Note: the PDK is modified. The flow below ran on ASAP7 with modified .lib files, in which the cells' delays, pin capacitances and power were randomly rescaled. The results are therefore not those of the original ASAP7. The other PDK files (.lef, .gds, wire RC) are unchanged.

$ cat src/rtl/ipa_exec_ctrl.sv
// Instruction sequencer for MRR/LDC/LDD/STD: owns the register file and runs each
// instruction as a multi-cycle FSM, holding LDD/STD memory requests until mem_ack.
module ipa_exec_ctrl #(
  parameter int DATA_W  = 20,
  parameter int NREGS   = 16,
  parameter int INSTR_W = 32
) (
  input  logic                     clock,
  input  logic                     reset,
  input  logic                     instr_valid,
  output logic                     instr_ready,
  input  logic [INSTR_W-1:0]       instr,
  output logic                     mem_req,
  output logic                     mem_we,
  output logic [DATA_W-1:0]        mem_addr,
  output logic [DATA_W-1:0]        mem_wdata,
  input  logic                     mem_ack,
  input  logic [DATA_W-1:0]        mem_rdata,
  output logic                     done,
  output logic                     err,
  input  logic [$clog2(NREGS)-1:0] dbg_idx,
  output logic [DATA_W-1:0]        dbg_data
);

  localparam int IDX_W = $clog2(NREGS);

  localparam logic [3:0] OP_MRR = 4'h1;
  localparam logic [3:0] OP_LDC = 4'h2;
  localparam logic [3:0] OP_LDD = 4'h3;
  localparam logic [3:0] OP_STD = 4'h4;

  typedef enum logic [1:0] {
    IDLE     = 2'd0,
    EXEC     = 2'd1,
    MEM_WAIT = 2'd2
  } state_t;

  state_t state, state_nxt;

  logic [INSTR_W-1:0] instr_p0;
  logic [DATA_W-1:0]  regs [NREGS];

  logic [3:0]        op;
  logic [IDX_W-1:0]  rd_idx;
  logic [IDX_W-1:0]  ro_idx;
  logic [DATA_W-1:0] imm;
  logic [DATA_W-1:0] rd_val;
  logic [DATA_W-1:0] ro_val;
  logic              is_mrr, is_ldc, is_ldd, is_std, is_mem, is_legal;

  logic              accept;
  logic              issue_mem;
  logic              retire;
  logic              wr_en;
  logic [DATA_W-1:0] wr_data;

  assign op       = instr_p0[INSTR_W-1 -: 4];
  assign rd_idx   = instr_p0[24 +: IDX_W];
  assign ro_idx   = instr_p0[20 +: IDX_W];
  assign imm      = instr_p0[DATA_W-1:0];
  assign rd_val   = regs[rd_idx];
  assign ro_val   = regs[ro_idx];
  assign is_mrr   = (op == OP_MRR);
  assign is_ldc   = (op == OP_LDC);
  assign is_ldd   = (op == OP_LDD);
  assign is_std   = (op == OP_STD);
  assign is_mem   = is_ldd | is_std;
  assign is_legal = is_mrr | is_ldc | is_mem;

  assign dbg_data = regs[dbg_idx];

  always_ff @(posedge clock or posedge reset) begin
    if (reset) state <= IDLE;
    else       state <= state_nxt;
  end

  always_comb begin
    state_nxt = state;
    case (state)
      IDLE:     if (instr_valid) state_nxt = EXEC;
      EXEC:     state_nxt = is_mem ? MEM_WAIT : IDLE;
      MEM_WAIT: if (mem_ack) state_nxt = IDLE;
      default:  state_nxt = IDLE;
    endcase
  end

  // mem_we is only ever set for STD, so a read completing in MEM_WAIT is an LDD
  always_comb begin
    instr_ready = (state == IDLE);
    accept      = instr_ready && instr_valid;
    issue_mem   = (state == EXEC) && is_mem;
    retire      = ((state == EXEC) && !is_mem) || ((state == MEM_WAIT) && mem_ack);
    wr_en       = 1'b0;
    wr_data     = '0;
    if (state == EXEC && is_mrr) begin
      wr_en   = 1'b1;
      wr_data = ro_val;
    end else if (state == EXEC && is_ldc) begin
      wr_en   = 1'b1;
      wr_data = imm;
    end else if (state == MEM_WAIT && mem_ack && !mem_we) begin
      wr_en   = 1'b1;
      wr_data = mem_rdata;
    end
  end

  // p0: instruction latch
  always_ff @(posedge clock or posedge reset) begin
    if (reset)       instr_p0 <= '0;
    else if (accept) instr_p0 <= instr;
  end

  always_ff @(posedge clock or posedge reset) begin
    if (reset) begin
      for (int i = 0; i < NREGS; i++) regs[i] <= '0;
    end else if (wr_en) begin
      regs[rd_idx] <= wr_data;
    end
  end

  // p1: memory request and retire pulses
  always_ff @(posedge clock or posedge reset) begin
    if (reset) begin
      mem_req   <= 1'b0;
      mem_we    <= 1'b0;
      mem_addr  <= '0;
      mem_wdata <= '0;
      done      <= 1'b0;
      err       <= 1'b0;
    end else begin
      if (issue_mem) begin
        mem_req   <= 1'b1;
        mem_we    <= is_std;
        mem_addr  <= is_std ? rd_val : ro_val;
        mem_wdata <= is_std ? ro_val : '0;
      end else if (state == MEM_WAIT && mem_ack) begin
        mem_req <= 1'b0;
        mem_we  <= 1'b0;
      end
      done <= retire;
      err  <= retire && (state == EXEC) && !is_legal;
    end
  end

endmodule

$ cat config.mk
export PLATFORM = asap7
export DESIGN_NAME = ipa_exec_ctrl
export DESIGN_NICKNAME = d
export VERILOG_FILES = /design/src/rtl/ipa_exec_ctrl.sv
export SDC_FILE = /design/constraint.sdc
export NUM_CORES = 1
export LEC_CHECK = 0
export BUFFER_PORTS_ARGS = -buffer_cell BUFx2_ASAP7_75t_R
export CORE_MARGIN = 1.5
export CORE_UTILIZATION = 60
export CORNER = TC
export CTS_BUF_LIST = BUFx4_ASAP7_75t_R
export DETAILED_ROUTE_END_ITERATION = 7
export GPL_TIMING_DRIVEN = 0
export PLACE_DENSITY_LB_ADDON = 0.12
export SLEW_MARGIN = 20
export SYNTH_ARGS = -nofsm -noshare
export SYNTH_HDL_FRONTEND = slang
export SYNTH_SLANG_ARGS = --single-unit
export TC_NLDM_LIB_FILES = /design/modified/asap7sc7p5t_AO_RVT_TT_nldm_211120.lib /design/modified/asap7sc7p5t_INVBUF_RVT_TT_nldm_220122.lib /design/modified/asap7sc7p5t_OA_RVT_TT_nldm_211120.lib /design/modified/asap7sc7p5t_SIMPLE_RVT_TT_nldm_211120.lib /design/modified/asap7sc7p5t_SEQ_RVT_TT_nldm_220123.lib
$ cat constraint.sdc
# times in ps, capacitances in fF
create_clock -name clock -period 1191 [get_ports clock]
set_input_delay 59.55 -clock clock [delete_from_list [all_inputs] [get_ports clock]]
set_output_delay 59.55 -clock clock [all_outputs]
set_load 1 [all_outputs]
$ cat asap7_excerpts/config.mk
# Some lines of asap7/config.mk
# The design's config.mk overrides what is set with ?=.
export DONT_USE_CELLS          = *x1p*_ASAP7* *xp*_ASAP7*
export DONT_USE_CELLS          += SDF* ICG*
export PLACE_DENSITY ?= 0.60
export MIN_ROUTING_LAYER       ?= M2
export MIN_CLK_ROUTING_LAYER   ?= M4
export MAX_ROUTING_LAYER       ?= M7
$ cat asap7_excerpts/tech.lef
# Some lines of asap7/lef/asap7_tech_1x_201209.lef
LAYER M1
  TYPE ROUTING ;
  DIRECTION VERTICAL ;
  PITCH 0.036 ;
  WIDTH 0.018 ;
END M1
LAYER M2
  TYPE ROUTING ;
  DIRECTION HORIZONTAL ;
  WIDTH 0.018 ;
  PITCH 0.045 0.036 ;
END M2
LAYER M3
  TYPE ROUTING ;
  DIRECTION VERTICAL ;
  PITCH 0.036 ;
  WIDTH 0.018 ;
END M3
LAYER M4
  TYPE ROUTING ;
  DIRECTION HORIZONTAL ;
  PITCH 0.048 ;
  WIDTH 0.024 ;
END M4
LAYER M5
  TYPE ROUTING ;
  DIRECTION VERTICAL ;
  PITCH 0.048 ;
  WIDTH 0.024 ;
END M5
LAYER M6
  TYPE ROUTING ;
  DIRECTION HORIZONTAL ;
  PITCH 0.064 ;
  WIDTH 0.032 ;
END M6
LAYER M7
  TYPE ROUTING ;
  DIRECTION VERTICAL ;
  PITCH 0.064 ;
  WIDTH 0.032 ;
  TYPE ROUTING ;
  DIRECTION VERTICAL ;
END M7
# Some lines of asap7/lef/asap7sc7p5t_28_R_1x_220121a.lef
SITE asap7sc7p5t
  CLASS CORE ;
  SIZE 0.054 BY 0.270 ;
END asap7sc7p5t
$ cat asap7_excerpts/setRC.tcl
# Some lines of asap7/setRC.tcl
# Resistance in kohm and capacitance in fF, per um of wire. Final timing uses extracted values instead.
set_layer_rc -layer M2 -resistance 4.62311E-02 -capacitance 1.84542E-01
set_layer_rc -layer M3 -resistance 3.63251E-02 -capacitance 1.53955E-01
set_layer_rc -layer M4 -resistance 2.03083E-02 -capacitance 1.89434E-01
set_layer_rc -layer M5 -resistance 1.93005E-02 -capacitance 1.71593E-01
set_layer_rc -layer M6 -resistance 1.18619E-02 -capacitance 1.76146E-01
set_layer_rc -layer M7 -resistance 1.25311E-02 -capacitance 1.47030E-01
set_wire_rc -signal -resistance 3.23151E-02 -capacitance 1.73323E-01
set_wire_rc -clock -resistance 5.13971E-02 -capacitance 1.44549E-01
$ cat asap7_excerpts/modified/cells.lib
/* modified .lib (not the original values) */
/* Excerpt of the modified library that the flow read. It holds, for a selection of cell families,
   the type with the most instances after synthesis. Some cells of the worst setup path after
   synthesis are included. Some of that path's arcs have their delay table, with only the index
   points near the path's slews and loads. Of an arc's conditions, only those that set its delay on
   the path are kept. The other tables are samples, cut to their first index points. All files have
   the units and conditions of the first. Other cells, attributes and tables are omitted. */
/* /design/modified/asap7sc7p5t_AO_RVT_TT_nldm_211120.lib (modified) */
library (asap7sc7p5t_AO_RVT_TT_nldm_211120) {
  delay_model : table_lookup;
  capacitive_load_unit (1,ff);
  leakage_power_unit : "1pW";
  time_unit : "1ps";
  voltage_unit : "1V";
  input_threshold_pct_fall : 50;
  input_threshold_pct_rise : 50;
  nom_voltage : 0.7;
  output_threshold_pct_fall : 50;
  output_threshold_pct_rise : 50;
  slew_lower_threshold_pct_fall : 10;
  slew_lower_threshold_pct_rise : 10;
  slew_upper_threshold_pct_fall : 90;
  slew_upper_threshold_pct_rise : 90;
  lu_table_template (delay_template_7x7_x1) {
    variable_1 : input_net_transition;
    variable_2 : total_output_net_capacitance;
  }
  cell (AO21x1_ASAP7_75t_R) {
    area : 0.08748;
    leakage_power () {
      value : 116.48;
    }
    pin (Y) {
      direction : output;
      function : "(A1 * A2) + (B)";
      timing () {
        related_pin : "A2";
        timing_sense : positive_unate;
        timing_type : combinational;
        cell_fall (delay_template_7x7_x1) {
          index_1 ("5, 10");
          index_2 ("0.72, 1.44, 2.88");
          values ( \
            "16.0644, 18.6284, 23.0739", \
            "17.2728, 19.8399, 24.1969" \
          );
        }
      }
    }
    pin (A1) {
      direction : input;
      capacitance : 0.500422;
    }
    pin (A2) {
      direction : input;
      capacitance : 0.513018;
    }
    pin (B) {
      direction : input;
      capacitance : 0.513663;
    }
  }
}
/* /design/modified/asap7sc7p5t_INVBUF_RVT_TT_nldm_220122.lib (modified) */
library (asap7sc7p5t_INVBUF_RVT_TT_nldm_211120) {
  lu_table_template (delay_template_7x7_x1) {
    variable_1 : input_net_transition;
    variable_2 : total_output_net_capacitance;
  }
  cell (BUFx2_ASAP7_75t_R) {
    area : 0.0729;
    leakage_power () {
      value : 105.048;
    }
    pin (Y) {
      direction : output;
      function : "A";
      timing () {
        related_pin : "A";
        timing_sense : positive_unate;
        timing_type : combinational;
        cell_fall (delay_template_7x7_x1) {
          index_1 ("5, 10");
          index_2 ("1.44, 2.88");
          values ( \
            "12.9283, 15.0624", \
            "14.108, 16.2573" \
          );
        }
      }
    }
    pin (A) {
      direction : input;
      capacitance : 0.384681;
    }
  }
  cell (INVx1_ASAP7_75t_R) {
    area : 0.04374;
    leakage_power () {
      value : 54.2283;
    }
    pin (Y) {
      direction : output;
      function : "!A";
      timing () {
        related_pin : "A";
        timing_sense : negative_unate;
        timing_type : combinational;
        cell_rise (delay_template_7x7_x1) {
          index_1 ("5, 10, 20");
          index_2 ("0.72, 1.44, 2.88");
          values ( \
            "6.90715, 9.84125, 15.5755", \
            "8.69936, 11.6159, 17.3129", \
            "11.5932, 15.2686, 21.1646" \
          );
        }
      }
    }
    pin (A) {
      direction : input;
      capacitance : 0.657124;
    }
  }
}
/* /design/modified/asap7sc7p5t_OA_RVT_TT_nldm_211120.lib (modified) */
library (asap7sc7p5t_OA_RVT_TT_nldm_211120) {
  lu_table_template (delay_template_7x7_x1) {
    variable_1 : input_net_transition;
    variable_2 : total_output_net_capacitance;
  }
  power_lut_template (power_template_7x7_x1) {
    variable_1 : input_transition_time;
    variable_2 : total_output_net_capacitance;
  }
  cell (OA211x2_ASAP7_75t_R) {
    area : 0.11664;
    leakage_power () {
      value : 202.811;
    }
    pin (Y) {
      direction : output;
      function : "(A1 * B * C) + (A2 * B * C)";
      timing () {
        related_pin : "C";
        timing_sense : positive_unate;
        timing_type : combinational;
        when : "(A1 * A2 * B)";
        cell_fall (delay_template_7x7_x1) {
          index_1 ("10, 20");
          index_2 ("1.44, 2.88");
          values ( \
            "37.8749, 41.8719", \
            "41.2619, 45.2545" \
          );
        }
      }
      internal_power () {
        related_pin : "C";
        when : "(!A1 * A2 * B)";
        rise_power (power_template_7x7_x1) {
          index_1 ("5, 10, 20");
          index_2 ("1.44, 2.88, 5.76");
          values ( \
            "0.200696, 0.207288, 0.215711", \
            "0.198594, 0.205335, 0.214336", \
            "0.197097, 0.203321, 0.211781" \
          );
        }
      }
    }
    pin (A1) {
      direction : input;
      capacitance : 0.473449;
    }
    pin (A2) {
      direction : input;
      capacitance : 0.501401;
    }
    pin (B) {
      direction : input;
      capacitance : 0.381998;
    }
    pin (C) {
      direction : input;
      capacitance : 0.39232;
    }
  }
  cell (OA21x2_ASAP7_75t_R) {
    area : 0.10206;
    pin (Y) {
      direction : output;
      function : "(A1 * B) + (A2 * B)";
      timing () {
        related_pin : "A2";
        timing_sense : positive_unate;
        timing_type : combinational;
        cell_fall (delay_template_7x7_x1) {
          index_1 ("10, 20, 40");
          index_2 ("1.44, 2.88");
          values ( \
            "24.6105, 28.0058", \
            "27.6981, 31.0921", \
            "33.5964, 37.0099" \
          );
        }
      }
    }
    pin (A1) {
      direction : input;
      capacitance : 0.538043;
    }
    pin (A2) {
      direction : input;
      capacitance : 0.567344;
    }
    pin (B) {
      direction : input;
      capacitance : 0.555474;
    }
  }
}
/* /design/modified/asap7sc7p5t_SIMPLE_RVT_TT_nldm_211120.lib (modified) */
library (asap7sc7p5t_SIMPLE_RVT_TT_nldm_211120) {
  lu_table_template (delay_template_7x7_x1) {
    variable_1 : input_net_transition;
    variable_2 : total_output_net_capacitance;
  }
  power_lut_template (power_template_7x7_x1) {
    variable_1 : input_transition_time;
    variable_2 : total_output_net_capacitance;
  }
  cell (AND3x1_ASAP7_75t_R) {
    area : 0.08748;
    leakage_power () {
      value : 105.798;
    }
    pin (Y) {
      direction : output;
      function : "(A * B * C)";
      timing () {
        related_pin : "A";
        timing_sense : positive_unate;
        timing_type : combinational;
        cell_rise (delay_template_7x7_x1) {
          index_1 ("5, 10");
          index_2 ("0.72, 1.44, 2.88");
          values ( \
            "17.9606, 21.0622, 26.3664", \
            "19.0232, 22.1635, 27.4069" \
          );
        }
      }
    }
    pin (A) {
      direction : input;
      capacitance : 0.477702;
    }
    pin (B) {
      direction : input;
      capacitance : 0.447942;
    }
    pin (C) {
      direction : input;
      capacitance : 0.447355;
    }
  }
  cell (NAND2x1_ASAP7_75t_R) {
    area : 0.08748;
    leakage_power () {
      value : 70.2513;
    }
    pin (Y) {
      direction : output;
      function : "(!A) + (!B)";
      timing () {
        related_pin : "B";
        timing_sense : negative_unate;
        timing_type : combinational;
        cell_fall (delay_template_7x7_x1) {
          index_1 ("20, 40");
          index_2 ("0.72, 1.44");
          values ( \
            "10.9309, 14.0264", \
            "13.807, 18.0821" \
          );
        }
      }
      internal_power () {
        related_pin : "B";
        rise_power (power_template_7x7_x1) {
          index_1 ("5, 10");
          index_2 ("0.72, 1.44");
          values ( \
            "0.164811, 0.171367", \
            "0.158327, 0.163464" \
          );
        }
      }
    }
    pin (A) {
      direction : input;
      capacitance : 0.92087;
    }
    pin (B) {
      direction : input;
      capacitance : 0.921008;
    }
  }
  cell (NOR2x1_ASAP7_75t_R) {
    area : 0.08748;
    leakage_power () {
      value : 84.5247;
    }
    pin (Y) {
      direction : output;
      function : "(!A * !B)";
      timing () {
        related_pin : "A";
        timing_sense : negative_unate;
        timing_type : combinational;
        cell_rise (delay_template_7x7_x1) {
          index_1 ("5, 10");
          index_2 ("0.72, 1.44");
          values ( \
            "6.83716, 8.90402", \
            "7.94484, 10.028" \
          );
        }
      }
    }
    pin (A) {
      direction : input;
      capacitance : 0.791074;
    }
    pin (B) {
      direction : input;
      capacitance : 0.803572;
    }
  }
  cell (OR3x1_ASAP7_75t_R) {
    area : 0.08748;
    leakage_power () {
      value : 87.92;
    }
    pin (Y) {
      direction : output;
      function : "(A) + (B) + (C)";
      timing () {
        related_pin : "A";
        timing_sense : positive_unate;
        timing_type : combinational;
        cell_rise (delay_template_7x7_x1) {
          index_1 ("5, 10, 20");
          index_2 ("0.72, 1.44");
          values ( \
            "7.98282, 9.819", \
            "8.98824, 10.8209", \
            "10.7132, 12.5504" \
          );
        }
      }
    }
    pin (A) {
      direction : input;
      capacitance : 0.621084;
    }
    pin (B) {
      direction : input;
      capacitance : 0.580715;
    }
    pin (C) {
      direction : input;
      capacitance : 0.581015;
    }
  }
  cell (TIEHIx1_ASAP7_75t_R) {
    area : 0.04374;
    leakage_power () {
      value : 1.00836;
    }
    pin (H) {
      direction : output;
      function : "1";
    }
  }
  cell (XNOR2x2_ASAP7_75t_R) {
    area : 0.16038;
    leakage_power () {
      value : 250.729;
    }
    pin (Y) {
      direction : output;
      function : "(A * B) + (!A * !B)";
      timing () {
        related_pin : "A";
        timing_sense : positive_unate;
        timing_type : combinational;
        when : "B";
        cell_rise (delay_template_7x7_x1) {
          index_1 ("5, 10, 20");
          index_2 ("1.44, 2.88, 5.76");
          values ( \
            "20.78, 24.287, 30.3094", \
            "21.8756, 25.3821, 31.4058", \
            "24.009, 27.5038, 33.5051" \
          );
        }
      }
    }
    pin (A) {
      direction : input;
      capacitance : 0.807304;
    }
    pin (B) {
      direction : input;
      capacitance : 0.780489;
    }
  }
}
/* /design/modified/asap7sc7p5t_SEQ_RVT_TT_nldm_220123.lib (modified) */
library (asap7sc7p5t_SEQ_RVT_TT_nldm_220123) {
  lu_table_template (delay_template_7x7) {
    variable_1 : input_net_transition;
    variable_2 : total_output_net_capacitance;
  }
  power_lut_template (passive_power_template_7x1) {
    variable_1 : input_transition_time;
  }
  cell (DFFASRHQNx1_ASAP7_75t_R) {
    area : 0.37908;
    leakage_power () {
      value : 233.73;
    }
    pin (QN) {
      direction : output;
      function : "IQN";
      timing () {
        related_pin : "CLK";
        timing_sense : non_unate;
        timing_type : rising_edge;
        cell_rise (delay_template_7x7) {
          index_1 ("5, 10, 20");
          index_2 ("0.72, 1.44, 2.88");
          values ( \
            "32.3102, 35.5777, 40.951", \
            "33.3967, 36.6632, 42.0402", \
            "35.5106, 38.788, 44.1592" \
          );
        }
      }
    }
    pin (CLK) {
      direction : input;
      capacitance : 0.361061;
      internal_power () {
        when : "(!D * !RESETN * !SETN * !QN)";
        rise_power (passive_power_template_7x1) {
          index_1 ("5, 10");
          values ( \
            "0.272354, 0.26939" \
          );
        }
      }
    }
    pin (D) {
      direction : input;
      capacitance : 0.43811;
    }
    pin (RESETN) {
      direction : input;
      capacitance : 0.577036;
    }
    pin (SETN) {
      direction : input;
      capacitance : 0.841971;
    }
    ff (IQN,IQNN) {
      clear : "!SETN";
      clocked_on : "CLK";
      next_state : "!D";
      preset : "!RESETN";
    }
  }
}
The following results are with the modified .lib, not the original.
# The excerpt's cells in the synthesized netlist
[synth_cells_by_type] lib_cell="NAND2x1" count=756 total_area_um2=66.135
[synth_cells_by_type] lib_cell="OA211x2" count=440 total_area_um2=51.322
[synth_cells_by_type] lib_cell="DFFASRHQNx1" count=398 total_area_um2=150.874
[synth_cells_by_type] lib_cell="OA21x2" count=394 total_area_um2=40.212
[synth_cells_by_type] lib_cell="BUFx2" count=363 total_area_um2=26.463
[synth_cells_by_type] lib_cell="INVx1" count=320 total_area_um2=13.997
[synth_cells_by_type] lib_cell="AO21x1" count=201 total_area_um2=17.583
[synth_cells_by_type] lib_cell="OR3x1" count=101 total_area_um2=8.835
[synth_cells_by_type] lib_cell="NOR2x1" count=63 total_area_um2=5.511
[synth_cells_by_type] lib_cell="AND3x1" count=34 total_area_um2=2.974
[synth_cells_by_type] lib_cell="XNOR2x2" count=1 total_area_um2=0.160
[synth_cells_by_type] lib_cell="TIEHIx1" count=1 total_area_um2=0.044
[synth_cells_by_type] lib_cell="types not in the excerpt (20)" count=201 total_area_um2=25.544
[synth_cells_by_type] lib_cell="all cells" count=3273 total_area_um2=409.654

# Cell delays on the worst setup path before layout
# Ideal clock, no wire load.
[synth_launch] kind="input -> output" input_arrival_ps=59.6
[synth_arcs] lib_cell="BUFx2" arc="A -> Y" edges="fall -> fall" in_slew_ps=0.0 output_load_fF=1.81 cell_delay_ps=12.3 t_out_ps=71.8
[synth_arcs] lib_cell="INVx1" arc="A -> Y" edges="fall -> rise" in_slew_ps=7.6 output_load_fF=1.15 cell_delay_ps=9.6 t_out_ps=81.5
[synth_arcs] lib_cell="BUFx2" arc="A -> Y" edges="rise -> rise" in_slew_ps=12.9 output_load_fF=4.92 cell_delay_ps=19.2 t_out_ps=100.7
[synth_arcs] lib_cell="BUFx2" arc="A -> Y" edges="rise -> rise" in_slew_ps=17.7 output_load_fF=9.20 cell_delay_ps=26.4 t_out_ps=127.1
[synth_arcs] lib_cell="NAND2x1" arc="B -> Y" edges="rise -> fall" in_slew_ps=30.6 output_load_fF=0.38 cell_delay_ps=10.7 t_out_ps=137.8
[synth_arcs] lib_cell="OA211x2" arc="C -> Y" edges="fall -> fall" in_slew_ps=12.1 output_load_fF=0.57 cell_delay_ps=36.2 t_out_ps=174.0
[synth_arcs] lib_cell="OA21x2" arc="A2 -> Y" edges="fall -> fall" in_slew_ps=12.3 output_load_fF=0.51 cell_delay_ps=23.1 t_out_ps=197.1
[synth_arcs] lib_cell="AO21x1" arc="B -> Y" edges="fall -> fall" in_slew_ps=8.1 output_load_fF=0.51 cell_delay_ps=17.6 t_out_ps=214.7
[synth_arcs] lib_cell="AO21x1" arc="A2 -> Y" edges="fall -> fall" in_slew_ps=7.3 output_load_fF=1.00 cell_delay_ps=17.6 t_out_ps=232.3
[synth_path_end] t_arrival_ps=232.3 t_required_ps=1131.4 slack_ps=899.1

The following results are with the modified .lib, not the original.
==> metrics.md <==
| Metric | Value |
|---|---|
| Synth-to-layout area growth | 11.63% |
| Leakage | 347.4 nW |
| Netlist Area Pre-Place | 409.7 µm² |
| Maximum clock rate | 2.849 GHz |
| Hold Crit Class | input pin to flip-flop |
| Setup Buffers After CTS | 0 |
| GRT overflow | 0 |
| Pwr Total | 2.180 mW |
| Seq/Total Area, Yosys | 36.83% |
| Max-cap violation count | 0 |
| Ant diodes | 0 |
| Worst clock skew | 8.793 ps |
| GPL Wtd Cong | 0.7326 |
| Final period util | 29.47% |
| Max stage delay on crit path | 38 ps |
| Total GRT Usage | 20.35% |
| # clock sinks | 398 |
| Depth of the CTS H-tree | 3 |
| Slew Limit Headroom | 65.44% |
| Max VDD drop | 1.702 mV |
| Yosys warns | 1 |
| Placed Cells | 4,040 |
| Die ar. | 848.5 µm² |
| Vias | 37,540 |
| Clock buffer depth | 3 |
| Cells after Synth | 3,273 |
| Cell mode on critical path | BUFx2 |
| Share of cells above drive strength 1 | 40.66% |
| Max-slew violations | 0 |
| DR iter-0 viols | 1,503 |
| Critical path, cell by cell | BUFx2 > INVx1 > BUFx2 > BUFx2 > NAND2x1 > OA211x2 > OA21x2 > AO21x1 > AO21x1 > BUFx2 |
| Sw Share | 35.81% |
| Worst path buffer plus inverter count | 5 |
| Via density | 9.005 |
| Family with the most delay on the worst path | buffers and inverters |
| Final WS setup | 840.0 ps |
| Combinational power share | 50.2% |
| PostCTS Resize Cnt | 0 |
| Time the worst path needs with I/O delays and setup | 351.0 ps |
| Unrepaired setup endpoints after global routing | no |
| WP data required | 1131 ps |
| Synth async-reset ratio | 100.0% |
| Reg2reg end | regs[2] |
| Final WL | 15,060 µm |
| Wire per inst | 3.611 µm |
| Clk pin slew, worst setup/hold paths | 10 ps |
| Core area | 676.0 µm² |
| Crit. End Element | primary output |
| Finished Layout Cells | 4,169 |
| Die width | 29.13 µm |
| Die height | 29.13 µm |
| NumNets Final | 3,944 |
| CP Launch Type | input pin |
| CP max FO | 10 |
| Syn Area/Cell | 0.1252 µm² |
| R2r setup slk | 870 ps |
| Top_reg_cell synth | DFFASRHQNx1 |
| Final Hold Vio Count | 0 |
| Detail Placement HPWL | 11,570 µm |
| Largest net degree at the start of global routing | 60 |
| Flop pwr share | 35.3% |
| Status | finished clean |
| Critical setup path kind | input pin to primary output |
| Slowest cell on the critical path | OA211x2 |
| Rows | 96 |
| Vias in the first global route | 32,591 |
| Worst-Skew Late Latency | 75 ps |
| #FFs+latches synth | 398 |
| Int Pwr | 1.399 mW |
| IO Port Bufs | 122 |
| Hold_buf cts | 0 |
| DR pass1 iterations | 8 |
| Setup TNS | 0 ps |
| Clock share of power | 14.5% |
| Power Dens Cells | 4768 nW/µm² |
| Worst Setup EP | dbg_data[3] |
| Clock tree root driver cell | BUFx4 |
| Post-Place Setup Slack | 852.7 ps |
| Reg2reg start | instr_p0[22] |
| # DRC | 0 |
| Worst hold slack | 8.212 ps |
| Io pins | 125 |
| Setup crit start | dbg_idx[0] |
| Critical Path AT | 291 ps |
| CTS tree | done |
| Antenna-violating nets left | 0 |
| CTS Buf Count | 82 |
| Worst Tran Pin Value | 110.6 ps |
| Cells on worst reg2reg path | 10 |
| Initial Utilization | 60.60% |
| First-pass GRT wire length | 20,780 µm |
| # setup viols final | 0 |
| Number of library cell types mapped by synthesis | 32 |
| Net switching power | 0.7807 mW |
| WP depth | 10 |
-- kinds of logic after synthesis --
logic type,after synthesis,synth area share [%]
flops,398,36.83
other cells,1,0.01068
compound gates,1137,30.32
xor+xnor,1,0.03915
buf+inv,741,11.48
simple gates,995,21.32
-- through the flow --
step	area [µm²]	utilization (%)
floorplan	427.0	-
global placement	442.9	65.52
detailed placement	445.2	65.86
CTS	457.2	67.63
global route	457.3	67.64
finish	457.3	67.64
-- cell usage after synthesis (2+ instances only) --
master / instances / area share [%]
OA33x2: 40 / 1.4
AO222x2: 7 / 0.30
NAND2x1: 756 / 16
AO21x1: 201 / 4.3
AO221x1: 13 / 0.46
OA21x2: 394 / 9.8
AO32x1: 20 / 0.57
DFFASRHQNx1: 398 / 37
BUFx4f: 8 / 0.23
BUFx2: 363 / 6.5
OA211x2: 440 / 13
AND3x1: 34 / 0.73
BUFx6f: 10 / 0.36
NOR2x1: 63 / 1.3
AND4x1: 2 / 0.050
OR2x2: 5 / 0.11
BUFx3: 35 / 0.75
AND5x1: 2 / 0.057
OR3x1: 101 / 2.2
INVx1: 320 / 3.4
OR4x1: 7 / 0.17
BUFx12f: 4 / 0.26
AND2x2: 23 / 0.49
OA222x2: 19 / 0.81
-- sequential cells by signal, indices dropped and copies added, names as in the netlist --
| register | flops |
|---|---|
| state | 2 |
| instr_p0 | 32 |
| regs | 320 |
| mem_req | 1 |
| err | 1 |
| done | 1 |
| mem_we | 1 |
| mem_wdata | 20 |
| mem_addr | 20 |
-- power by group through the flow --
stage	logic, mW	registers (mW)	clock network [mW]
after global placement	1.04	0.784	0
after detailed placement	1.06	0.771	0
after CTS	1.06	0.766	0.314
after global routing	1.11	0.775	0.330
final	1.09	0.770	0.316
after floorplan	0.868	0.742	0
-- how the worst min path moves through the flow --
stage                   start            to  depth (start not counted)
floorplan             mem_req       mem_req                          1
global placement      mem_req       mem_req                          1
detailed placement    mem_req       mem_req                          1
CTS                     reset      regs[81]                          2
global route        instr[14]  instr_p0[14]                          2
finish                mem_ack      state[1]                          3
-- metal layers --
metal / routed length (µm) / GRT usage (%)
M5: 1403 / 11.27
M2: 3797 / 40.88
M7: 29 / 0.3203
M6: 97 / 0.02864
M3: 6595 / 37.87
M4: 3133 / 11.09
-- layout by cell type, fill, tap and decap left out, types with 2 or more instances in the layout --
cell         count
BUFx4f           8
AO32x1          20
NAND2x1        756
BUFx6f          10
AO222x2          7
OR4x1            7
OR3x1          101
BUFx3           35
OR2x2            5
AO221x1         13
INVx2            6
BUFx12f          4
NOR2x1          63
OA33x2          40
INVx4            3
AND3x1          34
AND5x1           2
AO21x1         201
AND2x2          23
BUFx2          486
BUFx4          106
AND4x1           2
INVx3            2
DFFASRHQNx1    398
OA211x2        440
OA21x2         394
TIEHIx1        398
BUFx16f          7
OA222x2         19
INVx1          332
-- worst reg2reg max path, stage by stage (launching register included) --
cell and delay (ps):
DFFASRHQNx1 32, BUFx3 17, INVx2 18, BUFx2 28, OA211x2 49, OA33x2 52
AND3x1 20, AO221x1 25, BUFx3 17, BUFx3 20, OA21x2 39
-- layout make-up --
| cell class | count | area (µm²) |
|---|---|---|
| inverter | 321 | 14.10 |
| tie | 398 | 17.41 |
| buffer | 420 | 32.97 |
| timing repair buffer | 130 | 11.21 |
| clock inverter | 22 | 1.181 |
| clock buffer | 106 | 10.82 |
| tap | 241 | 7.028 |
| fill | 3701 | 218.7 |
| sequential | 398 | 150.9 |
| multi-input combinational | 2133 | 211.7 |
(Power assumes the default switching activity.)
